## config.mk

```make
export PLATFORM = asap7
export DESIGN_NAME = add_sub_2c_serial
export DESIGN_NICKNAME = d
export VERILOG_FILES = /design/src/rtl/add_sub_2c_serial.sv
export SDC_FILE = /design/constraint.sdc
export NUM_CORES = 1
export LEC_CHECK = 0
export BUFFER_PORTS_ARGS = -buffer_cell BUFx2_ASAP7_75t_R
export CORE_MARGIN = 2
export CORE_UTILIZATION = 50
export CORNER = BC
export CTS_BUF_LIST = BUFx2_ASAP7_75t_R BUFx4_ASAP7_75t_R BUFx8_ASAP7_75t_R
export DETAILED_ROUTE_END_ITERATION = 8
export PLACE_DENSITY = 0.72
export SLEW_MARGIN = 40
export SYNTH_ARGS = -nofsm -noshare
export SYNTH_HDL_FRONTEND = slang
export SYNTH_SLANG_ARGS = --single-unit
```

## constraint.sdc

```tcl
# times in ps, capacitances in fF
create_clock -name clk -period 200 [get_ports clk]
set_clock_uncertainty 5 [all_clocks]
set_input_delay 20 -clock clk [delete_from_list [all_inputs] [get_ports clk]]
set_output_delay 20 -clock clk [all_outputs]
set_load 0.5 [all_outputs]
```

## src/rtl/add_sub_2c_serial.sv

```systemverilog
// Bit-serial two's-complement add/subtract, LSB first, with start/done handshake.
// One bit per clock; carry and signed overflow match an N-bit parallel adder.
module add_sub_2c_serial #(
  parameter int N = 4
) (
  input  logic         clk,
  input  logic         rst,
  input  logic         start,
  input  logic         sub,
  input  logic [N-1:0] op1,
  input  logic [N-1:0] op2,
  output logic [N-1:0] out,
  output logic         co,
  output logic         ov,
  output logic         busy,
  output logic         done
);

  localparam int CW = $clog2(N);
  localparam logic [CW-1:0] LAST_BIT = CW'(N - 1);

  typedef enum logic [1:0] {
    S_IDLE  = 2'd0,
    S_SHIFT = 2'd1,
    S_DONE  = 2'd2
  } state_t;

  state_t         r_state;
  logic [N-1:0]   r_a;
  logic [N-1:0]   r_b;
  logic [N-1:0]   r_res;
  logic           r_carry;
  logic [CW-1:0]  r_count;

  logic           w_sum;
  logic           w_cout;
  logic           w_accept;
  logic           w_last;

  function automatic logic maj3(input logic x, input logic y, input logic z);
    return (x & y) | (x & z) | (y & z);
  endfunction

  // Full-adder slice on the current LSBs and the accept/terminal decodes
  always_comb begin
    w_sum    = 1'b0;
    w_cout   = 1'b0;
    w_accept = 1'b0;
    w_last   = 1'b0;
    w_sum    = r_a[0] ^ r_b[0] ^ r_carry;
    w_cout   = maj3(r_a[0], r_b[0], r_carry);
    // A new request may land in the DONE cycle so back-to-back runs take N+1 cycles.
    if ((r_state == S_IDLE) || (r_state == S_DONE)) begin
      w_accept = start;
    end else begin
      w_accept = 1'b0;
    end
    if (r_count == LAST_BIT) begin
      w_last = 1'b1;
    end else begin
      w_last = 1'b0;
    end
  end

  // Control FSM, operand/result shifters and registered outputs
  always_ff @(posedge clk or posedge rst) begin
    if (rst) begin
      r_state <= S_IDLE;
      r_a     <= {N{1'b0}};
      r_b     <= {N{1'b0}};
      r_res   <= {N{1'b0}};
      r_carry <= 1'b0;
      r_count <= {CW{1'b0}};
      out     <= {N{1'b0}};
      co      <= 1'b0;
      ov      <= 1'b0;
      busy    <= 1'b0;
      done    <= 1'b0;
    end else if (w_accept) begin
      // Subtraction is addition of the inverted operand with carry-in 1.
      r_a     <= op1;
      r_b     <= sub ? ~op2 : op2;
      r_carry <= sub;
      r_count <= {CW{1'b0}};
      r_state <= S_SHIFT;
      busy    <= 1'b1;
      done    <= 1'b0;
    end else begin
      case (r_state)
        S_IDLE: begin
          busy <= 1'b0;
          done <= 1'b0;
        end
        S_SHIFT: begin
          r_a     <= {1'b0, r_a[N-1:1]};
          r_b     <= {1'b0, r_b[N-1:1]};
          r_res   <= {w_sum, r_res[N-1:1]};
          r_carry <= w_cout;
          if (w_last) begin
            out     <= {w_sum, r_res[N-1:1]};
            co      <= w_cout;
            ov      <= r_carry ^ w_cout;
            done    <= 1'b1;
            r_state <= S_DONE;
          end else begin
            r_count <= r_count + CW'(1);
          end
        end
        S_DONE: begin
          done    <= 1'b0;
          busy    <= 1'b0;
          r_state <= S_IDLE;
        end
        default: begin
          done    <= 1'b0;
          busy    <= 1'b0;
          r_state <= S_IDLE;
        end
      endcase
    end
  end

endmodule

```

==> run_results.csv, run 1 <==
group,metric,value,unit
outcome,status,"finished clean",
clock_network,h-tree-depth,1,
clock_network,postCtsSetupRepairBufs,0,
final_layout,antenna_cells,0,
place,port_buffers,19,
worst_setup_path,r2r-start,"r_carry",
worst_setup_path,r2r-end,"ov",
place,place_ws,44.3,ps
routing,drc,0,
place,detailed_place_hpwl,246,um
synthesis,syn_area,19.4,sq um
die,die_height,10.2,um
worst_setup_path,endpoint_kind,"flop",
timing,finalWorstSetupSlack,39.7,ps
routing,first_pass_iters,2,
synthesis,synth-seq-cells,24,
timing,period_share,80.1,%
die,die_w,10.2,um
worst_setup_path,crit_end,"ov",
final_layout,regArea,9.10,sq um
worst_setup_path,worstPathRequired,218,ps
global_routing,grt_pass1_wl,528,um
final_layout,multi_input_area,8.06,sq um
final_layout,final_nets,184,
timing,timing.final.hold_violations,0,
clock_network,cts-buffers-inserted,3,
pwr,ir_drop,0.0117,V
global_routing,track_usage,3.94,%
timing,finalSetupTns,0,ps
routing,route.top_layer_used,"M5",
global_routing,grt_max_degree,25,
routing,wl_m3,162,um
worst_setup_path,critPathKind,"flop to flop",
synthesis,ys_seq_area_share,46.9,%
synthesis,synth_cells,125,
routing,m4_length,21,um
synthesis,yosysWarnings,1,
synthesis,synthDistinctLibCells,25,
worst_setup_path,startpoint,"r_carry",
timing,layout_min_cycle_time,160,ps
routing,wl_per_cell,1.49,um
worst_setup_path,crit_fanout,3,
final_layout,fillers,200,
clock_network,cts.sinks,24,
clock_network,clk_latency,36,ps
hold_path,hp-class,"primary input to flop",
synthesis,syn_avg_cell_area,0.155,sq um
die,io_pins,20,
timing,hold_ws,1.78,ps
run,maxCapViolations,0,
die,die_area,105,sq um
clock_network,cts_root_buf,"BUFx2",
place,gp_congestion,0.491,
routing,avgViaCountPerCell,5.64,
die,coreArea,36.6,sq um
routing,vias,1206,
timing,fmax,6240,MHz
worst_setup_path,r2r_slack,40,ps
worst_setup_path,cp.arrival,178,ps
final_layout,drive_above_1_share,30.0,%
hold_path,hp-start,"start",
pwr,p_leak,10.1,nW
routing,ant_nets,0,
routing,drtIter0Drc,27,
final_layout,area_delta_synth_final,18.7,%
timing,drv_slew,0,
timing,relSlewSlack,54.1,%
worst_setup_path,setup.worst_path.start_class,"flop",
worst_setup_path,r2r_cells,5,
clock_network,cts_tree,"built",
timing,rsz0062_at_grt,"no",
routing,wl_m2,124,um
timing,tightest_slew,147,ps
routing,wl,319,um
clock_network,clk_pin_slew,29,ps
pwr,powerDensity,44500,nW/um^2
global_routing,grt_overflow,0,
final_layout,fin_util,63.0,%
die,num_rows,22,
clock_network,clock_path_buffers,2,
timing,setup_viol,0,
global_routing,grt_pass1_vias,1139,
die,floorplan.initialDensity,53.1,%
## worst max-delay path, cell delays in order, from the launching register on
cell and delay, ps:
DFFASRHQNx1 50, INVx1 14, FAx1 27, XNOR2x2 29, AND4x1 14, AOI21x1 9
## final cells by class
class                   count  share of cell area (%)
clock buffers               4                    1.71
multi-input cells          67                    35.0
flip-flops and latches     24                    39.5
inverters                  24                    4.87
repair buffers             27                    8.80
tie cells                  24                    4.56
well taps                  44                    5.57
## worst min-delay path by stage
stage | cells past startpoint | slack [ps] | end
floorplan | 1 | 20 | r_a[3]
global placement | 2 | 32 | r_a[3]
detailed placement | 2 | 32 | r_a[3]
CTS | 2 | 1 | r_b[3]
global route | 2 | 0.3 | r_b[3]
finish | 2 | 2 | r_b[3]
## synthesized netlist by cell type, drive strengths merged
cell,n,area [sq um]
AND3,8,0.700
AND4,7,0.714
AO21,8,0.700
AO31,7,1.63
AO32,2,0.233
AOI21,10,1.17
BUF,9,1.08
DFFASRHQN,24,9.10
FA,1,0.204
INV,24,1.12
NAND2,2,0.292
NOR2,4,0.350
OA21,2,0.204
OA211,1,0.117
OAI21,2,0.233
OR3,7,0.612
OR4,1,0.102
TIEHI,1,0.0437
XNOR2,4,0.642
XOR2,1,0.160
## cell usage in the layout (no fill, tap or decap), drive strengths merged
cell type / count
DFFASRHQN: 24
OAI21: 2
AO31: 7
TIEHI: 24
INV: 24
XNOR2: 4
AND3: 8
OR3: 7
XOR2: 1
AO21: 8
AND4: 7
NAND2: 2
OA21: 2
OR4: 1
NOR2: 4
AOI21: 10
BUF: 31
OA211: 1
AO32: 2
FA: 1
## per-layer routing
layer,GRT usage [%],vias up
M2,8.74,673
M6,0,0
M1,-,479
M3,7.69,40
M4,1.63,14
M5,1.15,0
M7,0,-
## kinds of logic (layout without fill, tap and decap cells)
family | after synthesis | after routing | share of synthesized area [%]
other cells | 1 | 24 | 0.225
xor+xnor | 5 | 5 | 4.13
fa+ha+maj | 1 | 1 | 1.05
flops | 24 | 24 | 46.9
simple gates | 29 | 29 | 14.3
compound gates | 32 | 32 | 22.1
buf+inv | 33 | 55 | 11.3
## power breakdown
group	switching, mW	internal (mW)	total, mW	leakage [nW]
registers	0.0661	0.314	0.380	2.84
clock network	0.0537	0.0430	0.0967	0.283
logic	0.284	0.265	0.549	7.03
## per-stage QoR
stage | power [mW] | cell area [sq um] | instances
3_5_place_dp | 0.937 | 22.4 | 206
4_1_cts | 1.03 | 23.0 | 214
5_1_grt | 1.07 | 23.0 | 214
6_report | 1.03 | 23.0 | 214
2_1_floorplan | 0.894 | 20.4 | 148
3_3_place_gp | 0.927 | 22.4 | 206
## state kept, by name, summed over array words and instances, names as in the netlist
signal and cells:
out 4, r_a 4, r_b 4, r_res 3, r_count 2, r_state 2
busy 1, co 1, done 1, ov 1, r_carry 1
## repair_timing
action,4_1_cts,5_1_grt
hold buffers,4,0
hold endpoints to repair,4,0
endpoints found under the setup margin,0,0
gates resized for setup,0,0
Power figures use the tool's default switching activity.
==> inputs of run 2 (changes only) <==
clock period = 160 ps   (was 200 ps; I/O delays follow)
==> run_results.csv, run 2 (synthesized netlist as in run 1, its figures left out) <==
group,metric,value,unit
global_routing,grt_pass1_wl,538,um
routing,drc,0,
place,detailed_place_hpwl,245,um
worst_setup_path,cp.arrival,177,ps
run,maxCapViolations,0,
timing,timing.final.hold_violations,0,
timing,relSlewSlack,83.0,%
pwr,swShare,39.8,%
pwr,p_clk_share,7.9,%
worst_setup_path,crit_fanout,3,
final_layout,area_delta_synth_final,24.0,%
timing,period_share,97.3,%
routing,vias,1266,
worst_setup_path,endpoint_kind,"flop",
final_layout,reg_top3,"out x4, r_a x4, r_b x4",
clock_network,clock_path_buffers,2,
pwr,p_seq_share,36.8,%
final_layout,fillers,195,
global_routing,track_usage,4.09,%
clock_network,cts_root_buf,"BUFx2",
clock_network,cts.sinks,24,
final_layout,antenna_cells,0,
timing,rsz0062_at_grt,"no",
global_routing,grt_overflow,0,
worst_setup_path,setup.worst_path.start_class,"flop",
timing,tightest_slew,54.4,ps
pwr,combPwrFrac,55.3,%
routing,wl_m3,170,um
die,num_rows,22,
global_routing,grt_max_degree,25,
final_layout,mostFrequentLayoutCells,"35 x BUFx2, 24 x DFFASRHQNx1, 24 x TIEHIx1, 19 x INVx1, 10 x AOI21x1",
timing,drv_slew,0,
clock_network,cts-buffers-inserted,3,
routing,wl_per_cell,1.46,um
place,gp_congestion,0.489,
die,io_pins,20,
final_layout,regArea,9.10,sq um
routing,avgViaCountPerCell,5.55,
routing,drtIter0Drc,18,
clock_network,cts_tree,"built",
routing,wl_m2,119,um
final_layout,layout_commonest_cell,"BUFx2",
final_layout,fin_util,65.8,%
final_layout,drive_above_1_share,37.0,%
die,die_height,10.2,um
timing,layout_min_cycle_time,156,ps
clock_network,h-tree-depth,1,
routing,m4_length,26,um
die,coreArea,36.6,sq um
pwr,powerDensity,54000,nW/um^2
timing,finalSetupTns,0,ps
worst_setup_path,worstPathRequired,182,ps
final_layout,multi_input_area,8.08,sq um
global_routing,grt_pass1_vias,1169,
timing,setup_viol,0,
die,die_area,105,sq um
pwr,ir_drop,0.0133,V
routing,ant_nets,0,
timing,fmax,6420,MHz
outcome,status,"finished clean",
die,floorplan.initialDensity,53.1,%
routing,first_pass_iters,2,
pwr,p_sw,0.518,mW
clock_network,clk_latency,37,ps
clock_network,clk_pin_slew,32,ps
pwr,p_leak,10.9,nW
die,die_w,10.2,um
final_layout,final_nets,198,
routing,wl,332,um
pwr,p_int,0.782,mW
worst_setup_path,critPathKind,"flop to flop",
place,port_buffers,19,
hold_path,hp-class,"primary input to async pin",
run 2: cell count changes in the layout (fill, tap and decap cells not counted):
cell	delta
INVx2	+2
BUFx2	+9
BUFx8	-1
BUFx3	+5
INVx1	-2
OR4x2	+1
OR4x1	-1
INVx3	+1
run 2: area by class of cell:
cell class	count	area share, %
Clock buffer	3	0.909
Tie cell	24	4.36
Sequential cell	24	37.8
Inverter	24	4.78
Multi-Input combinational cell	67	33.6
Timing Repair Buffer	41	13.0
Clock inverter	1	0.303
Tap cell	44	5.33
run 2: worst paths after layout:
check | start | endpoint | slack, ps | cells past startpoint
max | r_carry | ov | 4 | 5
min | rst | r_a[0] | 0.9 | 4
max reg2reg | r_carry | ov | 4 | 5
min reg2reg | busy | busy | 34 | 1
max in group asynchronous | rst | r_b[3] | 131 | 4
min in group clk | op1[0] | r_a[0] | 2 | 4
run 2: metal layers:
metal,vias up,part of all wire (%),global-route usage [%]
M1,507,-,-
M2,683,36,8.95
M3,58,51,7.72
M4,18,7.8,1.43
M5,0,4.8,1.92
M6,0,0,0
M7,-,0,0
run 2: power by group through the flow:
stage	Combinational, mW	Clock (mW)	Sequential, mW
after CTS	0.702	0.104	0.478
after floorplan	0.652	0	0.466
after global placement	0.687	0	0.482
final	0.719	0.103	0.479
after detailed placement	0.694	0	0.486
after global routing	0.756	0.109	0.486
run 2: repair_timing:
item,4_1_cts,5_1_grt
hold buffers,10,3
setup buffers,0,2
resized for setup,0,3
setup endpoints to repair,0,4
hold endpoints to repair,33,3
run 2: worst max-delay path: stages (launching register included):
cell	delay [ps]
DFFASRHQNx1	51
INVx2	10
FAx1	26
XNOR2x2	30
AND4x1	14
AOI21x1	9
run 2: metrics by stage:
step                      cell area, sq um  power [mW]  hold slack (ps)  cells  worst slack [ps]
after floorplan                       20.4        1.12             16.4    148              10.2
after global placement                22.6        1.17             28.3    209              8.36
after detailed placement              22.6        1.18             28.5    209              3.82
after CTS                             23.6        1.28            0.331    223              1.13
after global routing                  24.1        1.35            0.887    228             0.204
final                                 24.1        1.30            0.871    228              4.27
==> inputs of run 3 (changes only) <==
MAX_ROUTING_LAYER = M5   (was unset)
==> run_results.csv, run 3 (synthesized netlist as in run 1, its figures left out) <==
group,metric,value,unit
timing,layout_min_cycle_time,156,ps
die,num_rows,22,
clock_network,clk_latency,36,ps
global_routing,grt_util_m4,1.31,%
global_routing,grt_pass1_vias,1226,
die,die_height,10.2,um
final_layout,postLayoutCellArea,23.9,sq um
clock_network,cts_root_buf,"BUFx2",
routing,wl,326,um
final_layout,drive_above_1_share,34.4,%
routing,ant_nets,0,
final_layout,area_delta_synth_final,23.1,%
place,port_buffers,19,
global_routing,grt_max_degree,25,
die,coreArea,36.6,sq um
clock_network,h-tree-depth,1,
worst_setup_path,cp.arrival,175,ps
worst_setup_path,critPathKind,"flop to flop",
worst_setup_path,cp_slowest_cell,"DFFASRHQNx1",
final_layout,mostFrequentLayoutCells,"30 x BUFx2, 24 x DFFASRHQNx1, 24 x TIEHIx1, 20 x INVx1, 10 x AOI21x1",
pwr,p_leak,10.8,nW
routing,first_pass_iters,2,
clock_network,clk_pin_slew,30,ps
global_routing,track_usage,5.28,%
hold_path,hp-class,"primary input to flop",
worst_setup_path,endpoint_kind,"flop",
global_routing,busiest_layer,"M2",
die,io_pins,20,
worst_setup_path,crit_chain,"INVx2, FAx1, AND4x1, AOI21x1",
routing,drc,0,
worst_setup_path,setup.worst_path.start_class,"flop",
global_routing,grt_overflow,0,
run,maxCapViolations,0,
final_layout,antenna_cells,0,
routing,avgViaCountPerCell,5.58,
die,die_w,10.2,um
timing,drv_slew,0,
global_routing,grt_util_m2,9.31,%
place,placed_area,22.8,sq um
clock_network,clock_path_buffers,2,
timing,fmax,6390,MHz
die,floorplan.initialDensity,53.1,%
place,detailed_place_hpwl,256,um
worst_setup_path,crit_fanout,2,
place,gp_congestion,0.541,
pwr,powerDensity,55200,nW/um^2
timing,relSlewSlack,82.3,%
final_layout,final_nets,194,
global_routing,m3_usage,7.96,%
worst_setup_path,max_stage_delay,51,ps
final_layout,reg_top3,"out x4, r_a x4, r_b x4",
routing,vias,1251,
clock_network,cts_tree,"built",
routing,drtIter0Drc,38,
outcome,status,"finished clean",
final_layout,layout_commonest_cell,"BUFx2",
timing,period_share,97.8,%
routing,wl_per_cell,1.46,um
pwr,ir_drop,0.0141,V
timing,tightest_slew,56.5,ps
worst_setup_path,worstPathRequired,179,ps
timing,finalWorstSetupSlack,3.51,ps
timing,timing.final.hold_violations,0,
clock_network,cts-buffers-inserted,3,
final_layout,fin_util,65.3,%
timing,rsz0062_at_grt,"yes",
die,die_area,105,sq um
timing,setup_viol,0,
place,place_ws,4.02,ps
global_routing,grt_pass1_wl,554,um
clock_network,cts.sinks,24,
## run 3: changes by cell type in the layout (fill, tap and decap cells not counted)
cell,before,now
BUFx2,35,30
BUFx6f,0,2
BUFx3,9,8
INVx1,19,20
INVx2,3,2
OR4x1,0,1
OR4x2,1,0
## run 3: worst max-delay path: cells and delay by family (launching register included)
kind / cells / cell delay (ps)
fa+ha+maj: 1 / 43
flops: 1 / 51
buf+inv: 1 / 11
simple gates: 1 / 23
compound gates: 1 / 9
## run 3: layout make-up
class / count / area (sq um)
Clock inverter: 1 / 0.0729
Tap cell: 44 / 1.28
Fill cell: 193 / 12.7
Tie cell: 24 / 1.05
Inverter: 24 / 1.14
Sequential cell: 24 / 9.10
Timing Repair Buffer: 37 / 2.96
Clock buffer: 3 / 0.219
Multi-Input combinational cell: 67 / 8.06
## run 3: worst paths after layout
path	from	to	slack, ps	depth (start not counted)
setup / recovery	r_carry	out[3]	4	4
hold / removal	op2[1]	r_b[1]	1	4
setup reg to reg	r_carry	out[3]	4	4
hold reg to reg	busy	busy	35	1
max in group asynchronous	rst	r_state[1]	130	4
min in group asynchronous	rst	co	1	4
## run 3: routing by layer
layer	part of all wire (%)	wire, um
M7	0	0
M6	0	0
M5	2.5	8
M4	7.1	23
M3	50	163
M2	40	131
## run 3: where the power goes
| group | switching, mW | internal, mW |
|---|---|---|
| Clock | 0.0720 | 0.0294 |
| Combinational | 0.376 | 0.373 |
| Sequential | 0.0735 | 0.392 |
## run 3: per-stage QoR
step	hold slack, ps	setup TNS [ps]	total power, mW	instances
floorplan	16.4	0	1.12	148
global placement	28.5	0	1.19	210
detailed placement	28.6	0	1.20	210
CTS	0.101	0	1.31	223
global route	0.00609	-3.66	1.37	224
finish	0.973	0	1.32	224
## run 3: timing repair
item | CTS | global route
pin swaps | 2 | 1
hold buffers | 8 | 0
hold endpoints to repair | 31 | 0
resized for setup | 1 | 0
setup buffers | 1 | 1
setup endpoints to repair | 2 | 3
